This design was run with a modified .lib file in place of the original IHP SG13G2 PDK's. Gate delays, capacitances and power were changed (see the excerpt below), so these are not the results of the original IHP SG13G2. The PDK's .lef, .gds and wire RC files are unchanged.

===== config.mk =====
export PLATFORM = ihp-sg13g2
export DESIGN_NAME = instruction_fetch_unit_flat
export DESIGN_NICKNAME = d
export VERILOG_FILES = /design/src/rtl/instruction_fetch_unit_if.sv /design/src/rtl/instruction_fetch_unit.sv /design/src/flat_wrapper.sv
export SDC_FILE = /design/constraint.sdc
export NUM_CORES = 1
export LEC_CHECK = 0
export ABC_AREA = 1
export BUFFER_PORTS_ARGS = -buffer_cell sg13g2_buf_2
export CORE_MARGIN = 35
export CORE_UTILIZATION = 40
export DETAILED_ROUTE_END_ITERATION = 8
export GPL_TIMING_DRIVEN = 0
export LIB_FILES = /design/modified/sg13g2_stdcell_typ_1p20V_25C.lib
export PLACE_DENSITY_LB_ADDON = 0.2
export SLEW_MARGIN = 20
export SYNTH_ARGS = -nofsm -noshare
export SYNTH_HDL_FRONTEND = slang
export SYNTH_SLANG_ARGS = --single-unit

===== constraint.sdc =====
create_clock -name clk -period 2.65 [get_ports clk]
set_input_delay 0.53 -clock clk [delete_from_list [all_inputs] [get_ports clk]]
set_output_delay 0.53 -clock clk [all_outputs]
set_load 0.005 [all_outputs]

===== src/rtl/instruction_fetch_unit_if.sv =====
// Bundle between the fetch stage, the instruction memory port and decode.
// The master modport is the fetch unit; the slave modport is everything around it.
interface instruction_fetch_unit_if #(
    parameter int DATA_WIDTH = 32,
    parameter int ADDR_WIDTH = 10
);
    logic                  stall;
    logic                  redirect;
    logic [ADDR_WIDTH-1:0] redirectPc;
    logic [DATA_WIDTH-1:0] imemData;
    logic [ADDR_WIDTH-1:0] address;
    logic [DATA_WIDTH-1:0] instrOut;
    logic [ADDR_WIDTH-1:0] pcOut;
    logic                  validOut;
    logic                  halted;

    modport master (
        input  stall, redirect, redirectPc, imemData,
        output address, instrOut, pcOut, validOut, halted
    );

    modport slave (
        output stall, redirect, redirectPc, imemData,
        input  address, instrOut, pcOut, validOut, halted
    );
endinterface


===== src/rtl/instruction_fetch_unit.sv =====
// IF stage: owns the PC, drives the memory address from next-PC so the memory's
// output register doubles as the IF/ID register. Optional macro: IF_NOP_FILTER_EN.
module instruction_fetch_unit #(
    parameter int                    DATA_WIDTH = 32,
    parameter int                    ADDR_WIDTH = 10,
    parameter logic [ADDR_WIDTH-1:0] RESET_PC   = '0,
    parameter logic [ADDR_WIDTH-1:0] LAST_PC    = '1
) (
    input  logic                      clk,
    input  logic                      reset,
    instruction_fetch_unit_if.master  bus
);

    typedef enum logic [1:0] {
        FILL = 2'd0,
        RUN  = 2'd1,
        HALT = 2'd2
    } state_t;

    state_t                state;
    state_t                state_next;
    logic [ADDR_WIDTH-1:0] pc;
    logic [ADDR_WIDTH-1:0] pc_next;
    logic                  run_q;
    logic                  halted_q;
    logic                  valid;

    // Next-PC is needed combinationally because it is the memory address.
    always_comb begin
        state_next = state;
        pc_next    = pc;
        if (reset) begin
            state_next = FILL;
            pc_next    = RESET_PC;
        end else begin
            case (state)
                FILL: state_next = RUN;
                RUN: begin
                    if (bus.redirect) begin
                        pc_next = bus.redirectPc;
                    end else if (bus.stall) begin
                        pc_next = pc;
                    end else if (pc == LAST_PC) begin
                        state_next = HALT;
                    end else begin
                        pc_next = pc + 1'b1;
                    end
                end
                HALT: begin
                    if (bus.redirect) begin
                        state_next = RUN;
                        pc_next    = bus.redirectPc;
                    end
                end
                default: begin
                    state_next = FILL;
                    pc_next    = RESET_PC;
                end
            endcase
        end
    end

    always_ff @(posedge clk) begin
        state    <= state_next;
        pc       <= pc_next;
        run_q    <= (state_next == RUN);
        halted_q <= (state_next == HALT);
    end

`ifdef IF_NOP_FILTER_EN
    // All-zero words are compiler bubbles and are not issued.
    assign valid = run_q && (bus.imemData != '0);
`else
    assign valid = run_q;
`endif

    assign bus.address  = pc_next;
    assign bus.pcOut    = pc;
    assign bus.validOut = valid;
    assign bus.halted   = halted_q;
    assign bus.instrOut = valid ? bus.imemData : '0;

endmodule

===== src/flat_wrapper.sv =====
// flat-port wrapper written by rule: the top's interface ports become plain ports
module instruction_fetch_unit_flat 
#(
    parameter int                    DATA_WIDTH = 32,
    parameter int                    ADDR_WIDTH = 10,
    parameter logic [ADDR_WIDTH-1:0] RESET_PC   = '0,
    parameter logic [ADDR_WIDTH-1:0] LAST_PC    = '1
)
  (clk, reset, bus_stall, bus_redirect, bus_redirectPc, bus_imemData, bus_address, bus_instrOut, bus_pcOut, bus_validOut, bus_halted);
  instruction_fetch_unit_if #(.DATA_WIDTH(DATA_WIDTH), .ADDR_WIDTH(ADDR_WIDTH)) bus_i ();
  input  logic clk;
  input  logic reset;
  input wire logic [$bits(bus_i.stall)-1:0] bus_stall;
  input wire logic [$bits(bus_i.redirect)-1:0] bus_redirect;
  input wire logic [$bits(bus_i.redirectPc)-1:0] bus_redirectPc;
  input wire logic [$bits(bus_i.imemData)-1:0] bus_imemData;
  output wire logic [$bits(bus_i.address)-1:0] bus_address;
  output wire logic [$bits(bus_i.instrOut)-1:0] bus_instrOut;
  output wire logic [$bits(bus_i.pcOut)-1:0] bus_pcOut;
  output wire logic [$bits(bus_i.validOut)-1:0] bus_validOut;
  output wire logic [$bits(bus_i.halted)-1:0] bus_halted;
  assign bus_i.stall = bus_stall;
  assign bus_i.redirect = bus_redirect;
  assign bus_i.redirectPc = bus_redirectPc;
  assign bus_i.imemData = bus_imemData;
  assign bus_address = bus_i.address;
  assign bus_instrOut = bus_i.instrOut;
  assign bus_pcOut = bus_i.pcOut;
  assign bus_validOut = bus_i.validOut;
  assign bus_halted = bus_i.halted;
  instruction_fetch_unit #(.DATA_WIDTH(DATA_WIDTH), .ADDR_WIDTH(ADDR_WIDTH), .RESET_PC(RESET_PC), .LAST_PC(LAST_PC)) u_core (.clk(clk), .reset(reset), .bus(bus_i));
endmodule

===== ihp-sg13g2_excerpts/config.mk =====
# Excerpt of ihp-sg13g2/config.mk
# The design's config.mk overrides what is set with ?=.
export DONT_USE_CELLS += \
sg13g2_lgcp_1 \
sg13g2_sighold \
sg13g2_slgcp_1 \
sg13g2_dfrbp_2
export IO_PLACER_V ?= Metal2
export IO_PLACER_H ?= Metal3
export CORE_MARGIN ?= 17.5
export PLACE_DENSITY ?= 0.65
export MIN_ROUTING_LAYER    ?= Metal2
export MAX_ROUTING_LAYER    ?= Metal5

===== ihp-sg13g2_excerpts/tech.lef =====
# Excerpt of ihp-sg13g2/lef/sg13g2_tech.lef
LAYER Metal2
  TYPE ROUTING ;
  DIRECTION VERTICAL ;
  PITCH 0.48 ;
  WIDTH 0.20 ;
END Metal2
LAYER Metal3
  TYPE ROUTING ;
  DIRECTION HORIZONTAL ;
  PITCH 0.42 ;
  WIDTH 0.20 ;
END Metal3
LAYER Metal4
  TYPE ROUTING ;
  DIRECTION VERTICAL ;
  PITCH 0.48 ;
  WIDTH 0.20 ;
END Metal4
LAYER Metal5
  TYPE ROUTING ;
  DIRECTION HORIZONTAL ;
  PITCH 0.42 ;
  WIDTH 0.20 ;
END Metal5
# Excerpt of ihp-sg13g2/lef/sg13g2_stdcell.lef
SITE CoreSite
  CLASS CORE ;
  SIZE 0.48 BY 3.78 ;
END CoreSite

===== ihp-sg13g2_excerpts/setRC.tcl =====
# Excerpt of ihp-sg13g2/setRC.tcl
# Resistance in kohm and capacitance in pF, per um of wire. Final timing uses extracted values instead.
set_layer_rc -layer Metal2 -resistance 2.53519E-03 -capacitance 1.69121E-04
set_layer_rc -layer Metal3 -resistance 1.54329E-03 -capacitance 1.82832E-04
set_layer_rc -layer Metal4 -resistance 6.31424E-04 -capacitance 1.66454E-04
set_layer_rc -layer Metal5 -resistance 6.84051E-04 -capacitance 8.57431E-05
set_wire_rc -signal -resistance 2.07259E-03 -capacitance 1.73072E-04
set_wire_rc -clock -resistance 2.48603E-03 -capacitance 1.44812E-04

===== ihp-sg13g2_excerpts/modified/cells.lib =====
/* Modified .lib (not the original IHP SG13G2 values) */
/* Excerpt of the modified library that the flow read. It holds, for a selection of cell families,
   the type with the most instances after synthesis of the first run. Some cells of the worst setup
   path after synthesis of the first run are included. Some of that path's arcs have their delay
   table, with only the index points near the path's slews and loads. The other tables are samples,
   cut to their first index points. Everything else is left out. */
/* /design/modified/sg13g2_stdcell_typ_1p20V_25C.lib (modified) */
library (sg13g2_stdcell_typ_1p20V_25C) {
  delay_model : table_lookup;
  capacitive_load_unit (1,pf);
  leakage_power_unit : "1pW";
  time_unit : "1ns";
  voltage_unit : "1V";
  nom_voltage : 1.2;
  power_lut_template (POWER_7x7ds1) {
    variable_1 : input_transition_time;
    variable_2 : total_output_net_capacitance;
  }
  lu_table_template (TIMING_DELAY_7x7ds1) {
    variable_1 : input_net_transition;
    variable_2 : total_output_net_capacitance;
  }
  power_lut_template (passive_POWER_7x1ds1) {
    variable_1 : input_transition_time;
  }
  cell (sg13g2_a21oi_1) {
    area : 9.072;
    cell_leakage_power : 122.49;
    pin (Y) {
      direction : "output";
      function : "!((A1*A2)+B1)";
      timing () {
        related_pin : "A1";
        timing_sense : negative_unate;
        timing_type : combinational;
        cell_rise (TIMING_DELAY_7x7ds1) {
          index_1 ("0.0186, 0.0966");
          index_2 ("0.001, 0.0234, 0.039");
          values ( \
            "0.0652052, 0.248397, 0.373543", \
            "0.10098, 0.293515, 0.41925" \
          );
        }
      }
    }
    pin (A1) {
      direction : "input";
      capacitance : 0.00331531;
      rise_capacitance : 0.00328451;
      fall_capacitance : 0.00334611;
    }
    pin (A2) {
      direction : "input";
      capacitance : 0.00335444;
      rise_capacitance : 0.0034054;
      fall_capacitance : 0.00330348;
    }
    pin (B1) {
      direction : "input";
      capacitance : 0.00316612;
      rise_capacitance : 0.00324368;
      fall_capacitance : 0.00308857;
    }
  }
  cell (sg13g2_buf_1) {
    area : 7.2576;
    cell_leakage_power : 210.705;
    pin (X) {
      direction : "output";
      function : "A";
      timing () {
        related_pin : "A";
        timing_sense : positive_unate;
        timing_type : combinational;
        cell_rise (TIMING_DELAY_7x7ds1) {
          index_1 ("0.0186, 0.0966");
          index_2 ("0.001, 0.0234, 0.039");
          values ( \
            "0.0497009, 0.115315, 0.158891", \
            "0.0829743, 0.149228, 0.192875" \
          );
        }
      }
    }
    pin (A) {
      direction : "input";
      capacitance : 0.00228602;
      rise_capacitance : 0.00231566;
      fall_capacitance : 0.00225639;
    }
  }
  cell (sg13g2_dfrbpq_1) {
    area : 48.9888;
    cell_leakage_power : 924.034;
    pin (Q) {
      direction : "output";
      function : "IQ";
      timing () {
        related_pin : "CLK";
        timing_sense : non_unate;
        timing_type : rising_edge;
        cell_rise (TIMING_DELAY_7x7ds1) {
          index_1 ("0.0186, 0.0966, 0.174");
          index_2 ("0.001, 0.0234");
          values ( \
            "0.231342, 0.327903", \
            "0.286947, 0.384359", \
            "0.324937, 0.42217" \
          );
        }
      }
    }
    pin (CLK) {
      direction : "input";
      capacitance : 0.0034621;
      rise_capacitance : 0.00371169;
      fall_capacitance : 0.00317091;
      internal_power () {
        rise_power (passive_POWER_7x1ds1) {
          index_1 ("0.0186, 0.0966, 0.174");
          values ( \
            "0.00950025, 0.00916803, 0.00919073" \
          );
        }
      }
    }
    pin (D) {
      direction : "input";
      capacitance : 0.00177452;
      rise_capacitance : 0.00176191;
      fall_capacitance : 0.00178715;
    }
    pin (RESET_B) {
      direction : "input";
      capacitance : 0.00635832;
      rise_capacitance : 0.00637074;
      fall_capacitance : 0.00634798;
    }
    ff (IQ,IQN) {
      clear : "RESET_B'";
      clocked_on : "CLK";
      next_state : "D";
    }
  }
  cell (sg13g2_inv_1) {
    area : 5.4432;
    cell_leakage_power : 101.435;
    pin (Y) {
      direction : "output";
      function : "!(A)";
      internal_power () {
        related_pin : "A";
        rise_power (POWER_7x7ds1) {
          index_1 ("0.0186, 0.0966, 0.174");
          index_2 ("0.001, 0.0234, 0.039");
          values ( \
            "0.0012147, 0.00156202, 0.00155725", \
            "0.00121434, 0.00136868, 0.00143001", \
            "0.00136112, 0.00132412, 0.00136117" \
          );
        }
      }
    }
    pin (A) {
      direction : "input";
      capacitance : 0.00407178;
      rise_capacitance : 0.00414526;
      fall_capacitance : 0.00399831;
    }
  }
  cell (sg13g2_inv_4) {
    area : 10.8864;
    pin (Y) {
      direction : "output";
      function : "!(A)";
      timing () {
        related_pin : "A";
        timing_sense : negative_unate;
        timing_type : combinational;
        cell_rise (TIMING_DELAY_7x7ds1) {
          index_1 ("0.0186, 0.0966");
          index_2 ("0.001, 0.0936");
          values ( \
            "0.0208875, 0.105512", \
            "0.0388325, 0.15853" \
          );
        }
      }
    }
    pin (A) {
      direction : "input";
      capacitance : 0.015934;
      rise_capacitance : 0.0162197;
      fall_capacitance : 0.0156481;
    }
  }
  cell (sg13g2_nand2_1) {
    area : 7.2576;
    cell_leakage_power : 73.9335;
    pin (Y) {
      direction : "output";
      function : "!(A*B)";
      internal_power () {
        related_pin : "B";
        rise_power (POWER_7x7ds1) {
          index_1 ("0.0186, 0.0966");
          index_2 ("0.001, 0.0234, 0.039");
          values ( \
            "0.00164961, 0.00177438, 0.00175351", \
            "0.0015206, 0.00165926, 0.00166365" \
          );
        }
      }
    }
    pin (A) {
      direction : "input";
      capacitance : 0.00349198;
      rise_capacitance : 0.00354244;
      fall_capacitance : 0.00344151;
    }
    pin (B) {
      direction : "input";
      capacitance : 0.00360353;
      rise_capacitance : 0.0037462;
      fall_capacitance : 0.00346084;
    }
  }
  cell (sg13g2_nand2b_1) {
    area : 9.072;
    pin (Y) {
      direction : "output";
      function : "!(!A_N*B)";
      timing () {
        related_pin : "B";
        timing_sense : negative_unate;
        timing_type : combinational;
        cell_rise (TIMING_DELAY_7x7ds1) {
          index_1 ("0.0966, 0.174, 0.3294");
          index_2 ("0.001, 0.0234");
          values ( \
            "0.0596667, 0.152564", \
            "0.0754374, 0.192066", \
            "0.0965088, 0.25399" \
          );
        }
      }
    }
    pin (A_N) {
      direction : "input";
      capacitance : 0.00271304;
      rise_capacitance : 0.00274924;
      fall_capacitance : 0.00267683;
    }
    pin (B) {
      direction : "input";
      capacitance : 0.0036607;
      rise_capacitance : 0.00380389;
      fall_capacitance : 0.00351752;
    }
  }
  cell (sg13g2_nor2_1) {
    area : 7.2576;
    cell_leakage_power : 137.653;
    pin (Y) {
      direction : "output";
      function : "!(A+B)";
      timing () {
        related_pin : "B";
        timing_sense : negative_unate;
        timing_type : combinational;
        cell_rise (TIMING_DELAY_7x7ds1) {
          index_1 ("0.0186, 0.0966, 0.174");
          index_2 ("0.001, 0.0234, 0.039");
          values ( \
            "0.0457224, 0.21657, 0.33279", \
            "0.0752306, 0.262113, 0.378461", \
            "0.0911697, 0.305019, 0.423028" \
          );
        }
      }
    }
    pin (A) {
      direction : "input";
      capacitance : 0.00352719;
      rise_capacitance : 0.00349413;
      fall_capacitance : 0.00356025;
    }
    pin (B) {
      direction : "input";
      capacitance : 0.00338611;
      rise_capacitance : 0.00347161;
      fall_capacitance : 0.00330059;
    }
  }
  cell (sg13g2_nor2b_1) {
    area : 9.072;
    pin (Y) {
      direction : "output";
      function : "!(A+!B_N)";
      timing () {
        related_pin : "B_N";
        timing_sense : positive_unate;
        timing_type : combinational;
        cell_fall (TIMING_DELAY_7x7ds1) {
          index_1 ("0.0186, 0.0966, 0.174");
          index_2 ("0.001, 0.0234");
          values ( \
            "0.076018, 0.145666", \
            "0.119098, 0.190269", \
            "0.14584, 0.218276" \
          );
        }
      }
    }
    pin (A) {
      direction : "input";
      capacitance : 0.00339124;
      rise_capacitance : 0.00347696;
      fall_capacitance : 0.00330551;
    }
    pin (B_N) {
      direction : "input";
      capacitance : 0.00262848;
      rise_capacitance : 0.00266351;
      fall_capacitance : 0.00259346;
    }
  }
  cell (sg13g2_nor2b_2) {
    area : 12.7008;
    pin (Y) {
      direction : "output";
      function : "!(A+!B_N)";
      timing () {
        related_pin : "A";
        timing_sense : negative_unate;
        timing_type : combinational;
        cell_rise (TIMING_DELAY_7x7ds1) {
          index_1 ("0.0186, 0.0966, 0.174");
          index_2 ("0.001, 0.0468");
          values ( \
            "0.0396313, 0.215324", \
            "0.0661838, 0.260893", \
            "0.0795971, 0.30421" \
          );
        }
      }
    }
    pin (A) {
      direction : "input";
      capacitance : 0.00657911;
      rise_capacitance : 0.00676046;
      fall_capacitance : 0.00639778;
    }
    pin (B_N) {
      direction : "input";
      capacitance : 0.00310935;
      rise_capacitance : 0.00316102;
      fall_capacitance : 0.00305767;
    }
  }
  cell (sg13g2_o21ai_1) {
    area : 9.072;
    cell_leakage_power : 132.972;
    pin (Y) {
      direction : "output";
      function : "!((A1+A2)*B1)";
      timing () {
        related_pin : "A1";
        timing_sense : negative_unate;
        timing_type : combinational;
        cell_rise (TIMING_DELAY_7x7ds1) {
          index_1 ("0.0186, 0.0966, 0.174");
          index_2 ("0.001, 0.0234");
          values ( \
            "0.0975886, 0.326495", \
            "0.139209, 0.373807", \
            "0.166271, 0.414297" \
          );
        }
      }
    }
    pin (A1) {
      direction : "input";
      capacitance : 0.00333783;
      rise_capacitance : 0.00342954;
      fall_capacitance : 0.00324613;
    }
    pin (A2) {
      direction : "input";
      capacitance : 0.00330719;
      rise_capacitance : 0.00349226;
      fall_capacitance : 0.00312212;
    }
    pin (B1) {
      direction : "input";
      capacitance : 0.00317753;
      rise_capacitance : 0.00326662;
      fall_capacitance : 0.00308844;
    }
  }
  cell (sg13g2_or2_2) {
    area : 10.8864;
    cell_leakage_power : 237.048;
    pin (X) {
      direction : "output";
      function : "(A+B)";
      timing () {
        related_pin : "A";
        timing_sense : positive_unate;
        timing_type : combinational;
        cell_rise (TIMING_DELAY_7x7ds1) {
          index_1 ("0.0186, 0.0966, 0.174");
          index_2 ("0.001, 0.0468, 0.078");
          values ( \
            "0.076564, 0.158915, 0.209117", \
            "0.12434, 0.207575, 0.257758", \
            "0.156977, 0.242676, 0.292776" \
          );
        }
      }
    }
    pin (A) {
      direction : "input";
      capacitance : 0.0033894;
      rise_capacitance : 0.00337323;
      fall_capacitance : 0.00340559;
    }
    pin (B) {
      direction : "input";
      capacitance : 0.00315141;
      rise_capacitance : 0.00322372;
      fall_capacitance : 0.00307908;
    }
  }
  cell (sg13g2_tiehi) {
    area : 7.2576;
    cell_leakage_power : 105.1;
    pin (L_HI) {
      direction : "output";
      function : "1";
    }
  }
  cell (sg13g2_xnor2_1) {
    area : 14.5152;
    cell_leakage_power : 196.715;
    pin (Y) {
      direction : "output";
      function : "!(A^B)";
      timing () {
        related_pin : "A";
        timing_sense : non_unate;
        timing_type : combinational;
        cell_rise (TIMING_DELAY_7x7ds1) {
          index_1 ("0.0186, 0.0966, 0.174");
          index_2 ("0.001, 0.0234");
          values ( \
            "0.0538521, 0.184551", \
            "0.0811184, 0.216397", \
            "0.0980567, 0.243903" \
          );
        }
      }
    }
    pin (A) {
      direction : "input";
      capacitance : 0.0053407;
      rise_capacitance : 0.00537223;
      fall_capacitance : 0.00530917;
    }
    pin (B) {
      direction : "input";
      capacitance : 0.00483389;
      rise_capacitance : 0.00485413;
      fall_capacitance : 0.00481366;
    }
  }
}

The following results are with the modified .lib, not the original.
Word level (Yosys, flattened, before mapping)
Index checks and enable logic that the tools add are counted.
{"block": "totals", "reg_bits": 14, "latchBits": 0, "ramBits": 0, "romBits": 0, "output_inout_bits": 54, "elab_cells": 24, "mem_count": 0}
{"block": "classes", "n_addsub": 1, "multipliers": 0, "div": 0, "magnitude_cmp": 0, "eq_ne": 5, "shifts": 0, "muxes": 13, "bitwise_logic": 0, "reduce_logical": 1}
{"cell": "$mux W10", "n": 5}
{"cell": "$mux W32", "n": 1}
{"cell": "$pmux W10 S3", "n": 1}
{"cell": "$add A10 B1 Y10 const B", "n": 1}
{"cell": "$eq A10 B10 Y1 const B", "n": 1}
{"cell": "$mux W2", "n": 5}
{"cell": "$pmux W2 S3", "n": 1}
{"cell": "$eq A2 B1 Y1 const B", "n": 2}
{"cell": "$eq A2 B2 Y1 const B", "n": 2}
{"cell": "$logic_not A2 Y1", "n": 1}

Longest topological paths before layout
Gate-level depths: netlist of the first run.
{"block": "logic_depth", "ltp_word": 7, "ltp_mapped": 10}

Least setup slack after synthesis of the first run
No wires, ideal clock.
{"block": "synth_timing", "path_kind": "input to output", "startpoint": "input bus_stall", "endpoint": "output bus_address[5]", "arrival_time_ps": 1312, "required_ps": 2120, "slack_ps": 808, "stages": 8, "path_buffers": 0, "cell_sequence": "inv_4 -> nand2_1 -> nor2b_2 -> nand3_1 -> nand2b_1 -> nand3_1 -> nor2b_1 -> nor2_1"}
{"block": "synth_via", "elab_chain_cells": 4}
{"element": "from (decl)", "line": "flat_wrapper.sv:13", "source": "input wire logic [$bits(bus_i.stall)-1:0] bus_stall;"}
{"element": "$mux W10", "line": "instruction_fetch_unit.sv:41", "source": "end else if (bus.stall) begin"}
{"element": "$mux W10", "line": "instruction_fetch_unit.sv:39", "source": "if (bus.redirect) begin"}
{"element": "$pmux W10 S3", "line": "instruction_fetch_unit.sv:36", "source": "case (state)"}
{"element": "$mux W10", "line": "instruction_fetch_unit.sv:32", "source": "if (reset) begin"}
{"element": "to (decl)", "line": "flat_wrapper.sv:17", "source": "output wire logic [$bits(bus_i.address)-1:0] bus_address;"}
No other way between the ends.

The excerpt's cells in the synthesized netlist of the first run
{"lib_cell": "nand2_1", "n": 71, "total_area_um2": 515.3}
{"lib_cell": "inv_1", "n": 50, "total_area_um2": 272.2}
{"lib_cell": "nor2_1", "n": 17, "total_area_um2": 123.4}
{"lib_cell": "dfrbpq_1", "n": 12, "total_area_um2": 587.9}
{"lib_cell": "nand2b_1", "n": 10, "total_area_um2": 90.7}
{"lib_cell": "o21ai_1", "n": 8, "total_area_um2": 72.6}
{"lib_cell": "nor2b_1", "n": 5, "total_area_um2": 45.4}
{"lib_cell": "a21oi_1", "n": 4, "total_area_um2": 36.3}
{"lib_cell": "buf_1", "n": 3, "total_area_um2": 21.8}
{"lib_cell": "nor2b_2", "n": 2, "total_area_um2": 25.4}
{"lib_cell": "xnor2_1", "n": 1, "total_area_um2": 14.5}
{"lib_cell": "inv_4", "n": 1, "total_area_um2": 10.9}
{"lib_cell": "or2_2", "n": 1, "total_area_um2": 10.9}
{"lib_cell": "tiehi", "n": 1, "total_area_um2": 7.3}
{"lib_cell": "other types (9)", "n": 36, "total_area_um2": 366.5}
{"lib_cell": "total", "n": 222, "total_area_um2": 2200.9}

Worst setup path after synthesis of the first run, arc by arc
No wires, ideal clock.
{"block": "synth_path_start", "path_kind": "input to output", "port_arrival_ns": 0.5300}
{"lib_cell": "inv_4", "pins": "A to Y", "edge_in_out": "fall to rise", "in_slew_ns": 0.0000, "load_pF": 0.0137, "arc_delay_ns": 0.0271}
{"lib_cell": "nand2_1", "pins": "A to Y", "edge_in_out": "rise to fall", "in_slew_ns": 0.0230, "load_pF": 0.0145, "arc_delay_ns": 0.1009}
{"lib_cell": "nor2b_2", "pins": "A to Y", "edge_in_out": "fall to rise", "in_slew_ns": 0.1173, "load_pF": 0.0206, "arc_delay_ns": 0.1566}
{"lib_cell": "nand3_1", "pins": "A to Y", "edge_in_out": "rise to fall", "in_slew_ns": 0.1477, "load_pF": 0.0070, "arc_delay_ns": 0.1405}
{"lib_cell": "nand2b_1", "pins": "B to Y", "edge_in_out": "fall to rise", "in_slew_ns": 0.1155, "load_pF": 0.0035, "arc_delay_ns": 0.0747}
{"lib_cell": "nand3_1", "pins": "A to Y", "edge_in_out": "rise to fall", "in_slew_ns": 0.0547, "load_pF": 0.0026, "arc_delay_ns": 0.0750}
{"lib_cell": "nor2b_1", "pins": "B_N to Y", "edge_in_out": "fall to fall", "in_slew_ns": 0.0691, "load_pF": 0.0033, "arc_delay_ns": 0.1112}
{"lib_cell": "nor2_1", "pins": "B to Y", "edge_in_out": "fall to rise", "in_slew_ns": 0.0336, "load_pF": 0.0068, "arc_delay_ns": 0.0961}
{"block": "synth_path_end", "arrival_time_ns": 1.3121, "required_ns": 2.1200, "slack_ns": 0.8079}

The following results are with the modified .lib, not the original.
==> results of run 1 <==
==> stage by stage <==
| step | hold WS, ns | setup WS, ns | utilization [%] |
|---|---|---|---|
| floorplan | 0.5632 | 0.8079 | - |
| global placement | 0.5811 | 0.4857 | 63.02 |
| detailed placement | 0.6278 | 0.4588 | 63.60 |
| CTS | 0.5957 | 0.2144 | 64.47 |
| global route | 0.5993 | 0.001193 | 64.47 |
| finish | 0.5967 | 0.2338 | 64.47 |
==> cells by family (layout without fill, tap and decap cells) <==
group / count (synthesis) / in the layout / share of synthesized area, %
and+or+nand+nor: 135 / 135 / 49.55
other: 1 / 12 / 0.3298
DFF: 12 / 12 / 26.71
buffers and inverters: 60 / 165 / 17.15
AOI/OAI and AO/OA: 13 / 13 / 5.606
xor gates and xnor gates: 1 / 1 / 0.6595
==> final cells by class <==
class,count,area [um2]
Multi-Input combinational cell,149,1228
Inverter,55,323.0
Fill cell,305,1787
Timing Repair Buffer,102,918.1
Buffer,5,54.43
Clock buffer,3,43.55
Tie cell,12,87.09
Sequential cell,12,587.9
==> final timing paths <==
kind | startpoint | slack [ns] | cells past startpoint | to
worst max register to register | u_core.bus.validOut | 0.85 | 10 | u_core.bus.pcOut[0]
worst min-delay path | reset | 0.60 | 2 | u_core.bus.pcOut[2]
worst min register to register | u_core.bus.halted | 0.64 | 3 | u_core.bus.validOut
worst max-delay path | u_core.bus.validOut | 0.23 | 11 | bus_address[0]
==> flip-flops by register name, summed over array words and instances (netlist names) <==
signal	flops
u_core.bus.halted	1
u_core.bus.pcOut	10
u_core.bus.validOut	1
==> critical path: stages, from the launching register on <==
cell and delay (ns):
dfrbpq_1 0.30, buf_8 0.09, buf_1 0.25, nand2_2 0.16, nor2_2 0.26, inv_2 0.12, a21oi_1 0.12, o21ai_1 0.11
nand3_1 0.07, nand2_1 0.06, inv_1 0.07, buf_2 0.09
==> per-layer routing <==
metal / vias to the layer above / track usage [%] / share of wire [%]
Metal1: 878 / - / -
Metal2: 662 / 12.20 / 52
Metal3: 17 / 8.553 / 47
Metal4: 0 / 0 / 0.94
Metal5: - / 0 / 0
==> cell usage after synthesis <==
cell type and instances:
nand2_1 71, inv_1 50, nand3_1 20, nor2_1 17, dfrbpq_1 12, nand2b_1 10, o21ai_1 8, nor2b_1 5
a21oi_1 4, nand2_2 4, nor2_2 4, buf_1 3, inv_2 3, nor2b_2 2, a21oi_2 1, buf_2 1
buf_8 1, inv_4 1, inv_8 1, nand4_1 1, or2_2 1, tiehi 1, xnor2_1 1
==> cell usage in the layout, fill, tap and decap left out, drive strengths merged, types with 5 or more instances in the layout <==
master,instances
nor2b,7
nand2,75
inv,55
dfrbpq,12
tiehi,12
o21ai,8
buf,110
nand3,20
nor2,21
nand2b,10
a21oi,5
==> power breakdown <==
group | total [mW] | switching [mW] | internal, mW
combinational | 0.109 | 0.0623 | 0.0464
clock | 0.0767 | 0.0427 | 0.0339
sequential | 0.225 | 0.00735 | 0.218
total | 0.411 | 0.112 | 0.298
==> summary.txt, run 1 <==
Logic synthesis
  • Syn. warnings: 1
  • Syn_area_per_cell: 9.914 um2
  • Post-Syn Area: 2201 um2
  • Flops & latches, synth: 12
  • Synth top area cells: dfrbpq_1 (27%), nand2_1 (23%), inv_1 (12%), nand3_1 (8.2%), nor2_1 (5.6%)
  • Yosys top cell by area: dfrbpq_1
  • Cells after Synth: 222
  • Synth top area share: 26.71%
  • Synth cell types: 23
  • Sequential fraction of the synthesis area: 26.71%

Routing
  • DRT iter0 DRCs: 80
  • Post-DRT Antenna Nets: 0
  • Drt drc: 0
  • Routed Metal2 length: 4.313 mm
  • Via/cell ratio: 4.607
  • Via count: 1557
  • Routed Metal3 length: 3.842 mm
  • Metal4 Wirelength: 77 um
  • DRT Pass-1 Iters: 4
  • WL final: 8.233 mm
  • Wire per inst: 24.36 um

Finish
  • Antenna Cells: 0
  • Non-Filler Instances: 338
  • Nets@finish: 386
  • Area Growth Syn to Fin: 47.32%
  • Finished Cell Area: 3242 um2
  • Share of cells above drive strength 1: 35.50%

CTS
  • CTS clock-pin slew for the worst setup and hold paths: 0.05 ns
  • CTS tree: built
  • Clock sink count: 12
  • Clock Tree Buf Depth: 2
  • Num CTS Buffers: 3
  • CTS root buf: buf_4
  • # resized after CTS: 0
  • Hold-fix buffers, CTS: 0
  • Clock latency on the worst-skew pair: 0.17 ns
  • Setup bufs post-CTS: 0
  • Number of H-tree levels: 1

Timing
  • Slew Viols, Final: 0
  • Final setup viols: 0
  • Setup TNS Final: 0 ns
  • Fmax: 413.9 MHz
  • Final hold viol count: 0
  • Slew @ Worst Pin: 0.3453 ns
  • Clock Skew: 0.0009595 ns
  • Crit share post-route: 91.18%
  • Period minus WS final: 2.416 ns
  • RSZ-0062 raised after global routing: no
  • Rel. slew slack: 86.23%
  • Max-fanout violation count: 0

Floorplanning
  • Num ports: 100
  • Tap cell count: 0
  • Die area: 20790 um2
  • Die height: 144.2 um
  • Die outline width: 144.2 um
  • Core Rows: 18
  • Core footprint: 5030 um2
  • Starting density of the core: 43.76%

GRT
  • Vias in the first global route: 1514
  • Largest net degree at the start of global routing: 9
  • Total grt overflow: 0
  • First-pass GRT wire length: 11.58 mm
  • Antenna violations before repair: 0
  • GR Util All Layers: 5.098%

Min path
  • Hold WC Path Type: in -> reg

Flow run
  • Max cap viols: 0

Placed design
  • Post-DP HPWL: 7.276 mm
  • Placed Area: 3199 um2
  • Inst Count DP: 335
  • RD Place Congestion: 0.5819
  • Port Buffers: 98

Critical path
  • Crit-path max FO: 8
  • Worst EP arrival: 1.89 ns
  • Crit Path Category: reg -> out
  • Endpoint class of the critical path: output port
  • Startpoint types: flop
  • Worst path required time: 2.12 ns

Power and ir drop
  • Pwr dens: 126.7 nW/um2
  • Final Power: 0.4108 mW
  • VDD IR max: 1127 uV
  • Leak: 216.9 nW

Outcome
  • Status: finished, final reports clean
No activity file was read; power rests on OpenSTA's default activity.
==> run 2: changes to the inputs <==
--- a/config.mk
+++ b/config.mk
@@ -6,10 +6,10 @@
 export NUM_CORES = 1
 export LEC_CHECK = 0
 export ABC_AREA = 1
-export BUFFER_PORTS_ARGS = -buffer_cell sg13g2_buf_2
 export CORE_MARGIN = 35
 export CORE_UTILIZATION = 40
 export DETAILED_ROUTE_END_ITERATION = 8
+export DONT_BUFFER_PORTS = 1
 export GPL_TIMING_DRIVEN = 0
 export LIB_FILES = /design/modified/sg13g2_stdcell_typ_1p20V_25C.lib
 export PLACE_DENSITY_LB_ADDON = 0.2
The following results are with the modified .lib, not the original.
==> summary.txt, run 2 (synthesis gave the netlist of run 1 again) <==
CTS
  • CTS tree: built (unchanged)
  • Clock sink count: 12 (unchanged)
  • CTS root buf: buf_4 (unchanged)
  • # resized after CTS: 0 (unchanged)
  • Clock latency on the worst-skew pair: 0.18 ns (was 0.17 ns)
  • CTS clock-pin slew for the worst setup and hold paths: 0.05 ns (about the same)
  • Clock Tree Buf Depth: 2 (unchanged)
  • Hold-fix buffers, CTS: 0 (unchanged)
  • Number of H-tree levels: 1 (unchanged)
  • Setup bufs post-CTS: 0 (unchanged)
  • Num CTS Buffers: 3 (unchanged)

Finish
  • Most frequent cells in the layout: nand2_1 (71), inv_1 (50), nand3_1 (20) (was buf_2 (99), nand2_1 (71), inv_1 (50))
  • Area Growth Syn to Fin: 6.925% (was 47.32%)
  • Antenna Cells: 0 (unchanged)
  • Fillers: 338 (was 305)
  • Share of cells above drive strength 1: 9.167% (was 35.50%)
  • Most common cell after layout, fill and taps aside: nand2_1 (was buf_2)
  • Nets@finish: 288 (was 386)
  • Max FFs per register: 10 (unchanged)

Timing
  • Final setup viols: 0 (unchanged)
  • Slew Viols, Final: 0 (unchanged)
  • Max-fanout violation count: 0 (unchanged)
  • Slew @ Worst Pin: 0.3232 ns (was 0.3453 ns)
  • Hold slack: 0.4599 ns (was 0.5967 ns)
  • Clock Skew: 0.003867 ns (was 0.0009595 ns)
  • RSZ-0062 raised after global routing: no (unchanged)
  • Final hold viol count: 0 (unchanged)
  • Crit share post-route: 88.87% (was 91.18%)
  • Rel. slew slack: 87.11% (was 86.23%)
  • Period minus WS final: 2.355 ns (was 2.416 ns)
  • Setup TNS Final: 0 ns (unchanged)
  • Fmax: 424.6 MHz (was 413.9 MHz)

Critical path
  • Startpoint types: flop (unchanged)
  • CP top delay family: simple AND/OR/NAND/NOR gates (was buffers and inverters)
  • Critical Path Stages: 10 (was 11)
  • R2r worst-path depth: 8 (was 10)
  • Worst path required time: 2.12 ns (about the same)
  • Slowest cell delay on critical path: 0.33 ns (was 0.30 ns)
  • CP Cell Sequence: buf_8, buf_1, nand2_2, nor2_2, inv_2, a21oi_1, o21ai_1, nand3_1, nand2_1, inv_1 (was buf_8, buf_1, nand2_2, nor2_2, inv_2, a21oi_1, o21ai_1, nand3_1, nand2_1, inv_1, buf_2)
  • Crit-path max FO: 8 (unchanged)
  • Number of buffer and inverter stages on the critical path: 4 (was 5)
  • Endpoint class of the critical path: output port (unchanged)
  • Setup crit end: bus_address[0] (unchanged)
  • Crit Path Category: reg -> out (unchanged)
  • Worst r2r src: u_core.bus.pcOut[2] (was u_core.bus.validOut)
  • CP max-delay cell: dfrbpq_1 (unchanged)
  • Crit. Startpoint: u_core.bus.validOut (unchanged)
  • Setup slack, reg-to-reg: 0.76 ns (was 0.85 ns)
  • Worst R2R End: u_core.bus.pcOut[3] (was u_core.bus.pcOut[0])
  • Worst EP arrival: 1.82 ns (was 1.89 ns)

GRT
  • Vias in the first global route: 1216 (was 1514)
  • Largest net degree at the start of global routing: 11 (was 9)
  • Total grt overflow: 0 (unchanged)
  • Antenna violations before repair: 0 (unchanged)
  • First-pass GRT wire length: 10.11 mm (was 11.58 mm)
  • GR Util All Layers: 4.533% (was 5.098%)

Placed design
  • RD Place Congestion: 0.5713 (was 0.5819)
  • Port Buffers: 0 (was 98)
  • Post-DP HPWL: 6.568 mm (was 7.276 mm)

Power and ir drop
  • Final Power: 0.3700 mW (was 0.4108 mW)
  • Leak: 297.6 nW (was 216.9 nW)
  • Combinational Power Share: 17.2% (was 26.5%)
  • Net Switching: 0.09999 mW (was 0.1123 mW)
  • VDD IR max: 2832 uV (was 1127 uV)
  • Pwr dens: 157.2 nW/um2 (was 126.7 nW/um2)
  • Clk network pwr share: 21.5% (was 18.7%)
  • Switching Share: 27.03% (was 27.35%)
  • Sequential share of power: 61.3% (was 54.8%)
  • Internal: 0.2697 mW (was 0.2982 mW)

Routing
  • Via count: 1243 (was 1557)
  • WL final: 7.275 mm (was 8.233 mm)
  • Wire per inst: 30.31 um (was 24.36 um)
  • Drt drc: 0 (unchanged)
  • Via/cell ratio: 5.179 (was 4.607)
  • DRT iter0 DRCs: 35 (was 80)
  • DRT Pass-1 Iters: 4 (unchanged)
  • Post-DRT Antenna Nets: 0 (unchanged)

Floorplanning
  • Die height: 144.2 um (unchanged)
  • Core Rows: 18 (unchanged)
  • Die area: 20790 um2 (unchanged)
  • Num ports: 100 (unchanged)
  • Starting density of the core: 43.76% (unchanged)
  • Tap cell count: 0 (unchanged)
  • Die outline width: 144.2 um (unchanged)
  • Core footprint: 5030 um2 (unchanged)

Outcome
  • Status: finished, final reports clean (unchanged)

Flow run
  • Max cap viols: 0 (unchanged)

Min path
  • Hold WC Path Type: in -> reg (unchanged)
[run 2: through the flow]
stage / setup slack [ns] / std cells / area, um2 / utilization [%]
6_report: 0.2950 / 240 / 2353 / 46.79
5_1_grt: 0.04951 / 240 / 2353 / 46.79
4_1_cts: 0.1972 / 239 / 2346 / 46.64
3_5_place_dp: 0.4316 / 236 / 2302 / 45.78
3_3_place_gp: 0.5141 / 233 / 2281 / 45.35
2_1_floorplan: 0.8079 / 233 / 2281 / -
[run 2: power by group through the flow]
stage / combinational (mW) / clock, mW / sequential [mW]
finish: 0.0637 / 0.0796 / 0.227
global route: 0.0728 / 0.0909 / 0.228
CTS: 0.0647 / 0.0851 / 0.227
detailed placement: 0.0645 / 0 / 0.231
global placement: 0.0635 / 0 / 0.231
floorplan: 0.0485 / 0 / 0.227
[run 2: worst register-to-register path: stages, from the launching register on]
cell	delay [ns]
dfrbpq_1	0.40
nand2_2	0.14
nor2_2	0.12
nand3_1	0.21
nor2_2	0.17
nand3_1	0.24
nand2b_1	0.10
nor2b_1	0.06
nor2_1	0.19
[run 2: how the worst min path moves through the flow]
stage,startpoint,endpoint,slack (ns),cells past startpoint
floorplan,u_core.bus.halted,u_core.bus.validOut,0.56,3
global placement,u_core.bus.halted,u_core.bus.validOut,0.64,3
detailed placement,u_core.bus.halted,u_core.bus.validOut,0.64,3
CTS,reset,u_core.bus.pcOut[6],0.47,1
global route,reset,u_core.bus.pcOut[4],0.47,1
finish,reset,u_core.bus.pcOut[5],0.46,1
[run 2: layer usage]
metal	up-vias	routed length [um]	global-route usage [%]
Metal4	0	47	0
Metal3	11	3538	7.845
Metal5	-	0	0
Metal2	549	3689	10.55
Metal1	683	-	-
[run 2: final cells by class]
type                            instances  area (um2)  area share, %
Clock buffer                            3       43.55          1.850
Timing Repair Buffer                    4       29.03          1.234
Inverter                               55       323.0          13.72
Sequential cell                        12       587.9          24.98
Multi-Input combinational cell        149        1228          52.20
Buffer                                  5       54.43          2.313
Tie cell                               12       87.09          3.701
==> run 3: changes to the inputs <==
--- a/config.mk
+++ b/config.mk
@@ -6,6 +6,7 @@
 export NUM_CORES = 1
 export LEC_CHECK = 0
 export ABC_AREA = 1
+export CAP_MARGIN = 20
 export CORE_MARGIN = 35
 export CORE_UTILIZATION = 40
 export DETAILED_ROUTE_END_ITERATION = 8
@@ -13,6 +14,7 @@
 export GPL_TIMING_DRIVEN = 0
 export LIB_FILES = /design/modified/sg13g2_stdcell_typ_1p20V_25C.lib
 export PLACE_DENSITY_LB_ADDON = 0.2
+export RECOVER_POWER = 50
 export SLEW_MARGIN = 20
 export SYNTH_ARGS = -nofsm -noshare
 export SYNTH_HDL_FRONTEND = slang
The following results are with the modified .lib, not the original.
==> summary.txt, run 3 (synthesis gave the netlist of run 1 again) <==
Outcome
  • Status: finished, final reports clean (unchanged)

GRT
  • GR Util All Layers: 4.533% (unchanged)
  • Antenna violations before repair: 0 (unchanged)
  • Metal4 GRT Util: 0% (unchanged)
  • First-pass GRT wire length: 10.11 mm (unchanged)
  • Largest net degree at the start of global routing: 11 (unchanged)
  • Most used routing layer: Metal2 (unchanged)
  • Metal2 usage: 10.55% (unchanged)
  • Metal3 Resource Use GR: 7.845% (unchanged)
  • Vias in the first global route: 1216 (unchanged)
  • Total grt overflow: 0 (unchanged)

Finish
  • Most frequent cells in the layout: nand2_1 (71), inv_1 (50), nand3_1 (20) (unchanged)
  • Most common cell after layout, fill and taps aside: nand2_1 (unchanged)
  • Max FFs per register: 10 (unchanged)
  • Area Growth Syn to Fin: 6.760% (was 6.925%)
  • Antenna Cells: 0 (unchanged)
  • Nets@finish: 288 (unchanged)
  • Share of cells above drive strength 1: 8.750% (was 9.167%)

Critical path
  • Crit Path Category: reg -> out (unchanged)
  • Worst path required time: 2.12 ns (about the same)
  • Crit-path max FO: 6 (was 8)
  • Worst r2r src: u_core.bus.pcOut[2] (unchanged)
  • Startpoint types: flop (unchanged)
  • R2r worst-path depth: 8 (unchanged)
  • Worst EP arrival: 1.88 ns (was 1.82 ns)
  • Crit. Startpoint: u_core.bus.pcOut[2] (was u_core.bus.validOut)
  • Endpoint class of the critical path: output port (unchanged)

Floorplanning
  • Starting density of the core: 43.76% (unchanged)
  • Num ports: 100 (unchanged)
  • Tap cell count: 0 (unchanged)
  • Die area: 20790 um2 (unchanged)
  • Die outline width: 144.2 um (unchanged)
  • Core Rows: 18 (unchanged)
  • Die height: 144.2 um (unchanged)
  • Core footprint: 5030 um2 (unchanged)

Timing
  • Final hold viol count: 0 (unchanged)
  • Slew Viols, Final: 0 (unchanged)
  • PnR worst setup slack: 0.2412 ns (was 0.2950 ns)
  • RSZ-0062 raised after global routing: no (unchanged)
  • Rel. slew slack: 87.11% (unchanged)
  • Max-fanout violation count: 0 (unchanged)
  • Fmax: 415.1 MHz (was 424.6 MHz)
  • Clock Skew: 0.003867 ns (about the same)
  • Setup TNS Final: 0 ns (unchanged)
  • Final setup viols: 0 (unchanged)
  • Period minus WS final: 2.409 ns (was 2.355 ns)
  • Hold slack: 0.4599 ns (unchanged)
  • Slew @ Worst Pin: 0.3232 ns (unchanged)
  • Crit share post-route: 90.90% (was 88.87%)

Min path
  • WHS Path Cells: 1 (unchanged)
  • Hold path startpoint: reset (unchanged)
  • Hold WC Path Type: in -> reg (unchanged)

CTS
  • Num CTS Buffers: 3 (unchanged)
  • Hold-fix buffers, CTS: 0 (unchanged)
  • # resized after CTS: 0 (unchanged)
  • Clock latency on the worst-skew pair: 0.18 ns (about the same)
  • CTS tree: built (unchanged)
  • Clock sink count: 12 (unchanged)
  • CTS clock-pin slew for the worst setup and hold paths: 0.05 ns (about the same)
  • Setup bufs post-CTS: 0 (unchanged)
  • Number of H-tree levels: 1 (unchanged)
  • CTS root buf: buf_4 (unchanged)
  • Clock Tree Buf Depth: 2 (unchanged)

Flow run
  • Max cap viols: 0 (unchanged)

Power and ir drop
  • Leak: 297.5 nW (was 297.6 nW)
  • Pwr dens: 157.5 nW/um2 (was 157.2 nW/um2)
  • VDD IR max: 2832 uV (about the same)

Routing
  • Wire per inst: 30.31 um (about the same)
  • Via count: 1243 (unchanged)
  • WL final: 7.274 mm (was 7.275 mm)
  • Drt drc: 0 (unchanged)
  • Via/cell ratio: 5.179 (unchanged)
  • Post-DRT Antenna Nets: 0 (unchanged)
  • DRT iter0 DRCs: 35 (unchanged)
  • DRT Pass-1 Iters: 4 (unchanged)

Placed design
  • Post-DP HPWL: 6.568 mm (unchanged)
  • Port Buffers: 0 (unchanged)
  • Dpl ws: 0.4316 ns (unchanged)
  • RD Place Congestion: 0.5713 (unchanged)
[run 3: path summary, 6_finish.rpt]
| check | end | slack (ns) |
|---|---|---|
| setup / recovery | bus_address[3] | 0.24 |
| hold / removal | u_core.bus.pcOut[5] | 0.46 |
| setup reg to reg | u_core.bus.pcOut[3] | 0.69 |
| hold reg to reg | u_core.bus.validOut | 0.66 |
[run 3: cell type report]
class,instances,area [um2]
Timing Repair Buffer,4,29.03
Tie cell,12,87.09
Multi-Input combinational cell,149,1225
Sequential cell,12,587.9
Buffer,5,54.43
Clock buffer,3,43.55
Fill cell,339,2680
Inverter,55,323.0
[run 3: power by group]
| part | total [mW] | switching, mW | internal (mW) |
|---|---|---|---|
| combinational | 0.0637 | 0.0457 | 0.0180 |
| sequential | 0.227 | 0.00886 | 0.218 |
| clock | 0.0796 | 0.0454 | 0.0339 |
[run 3: critical path: stages, from the launching register on]
cell      delay (ns)
dfrbpq_1        0.40
nand2_2         0.14
nor2_2          0.12
nand3_1         0.19
nor2_1          0.23
nand3_1         0.27
nand2b_1        0.10
nor2b_1         0.06
nor2_1          0.19
[run 3: layer usage]
layer / wire length [um] / vias to the layer above
Metal1: - / 683
Metal2: 3688 / 549
Metal3: 3538 / 11
Metal4: 47 / 0
Metal5: 0 / -
[run 3: metrics by stage]
step                      std cells  total power, mW  cell area (um2)  util (%)
after global placement          233           0.2942             2281     45.35
after detailed placement        236           0.2952             2302     45.78
after global routing            240           0.3918             2350     46.72
after floorplan                 233           0.2752             2281         -
final                           240           0.3700             2350     46.72
after CTS                       239           0.3771             2346     46.64
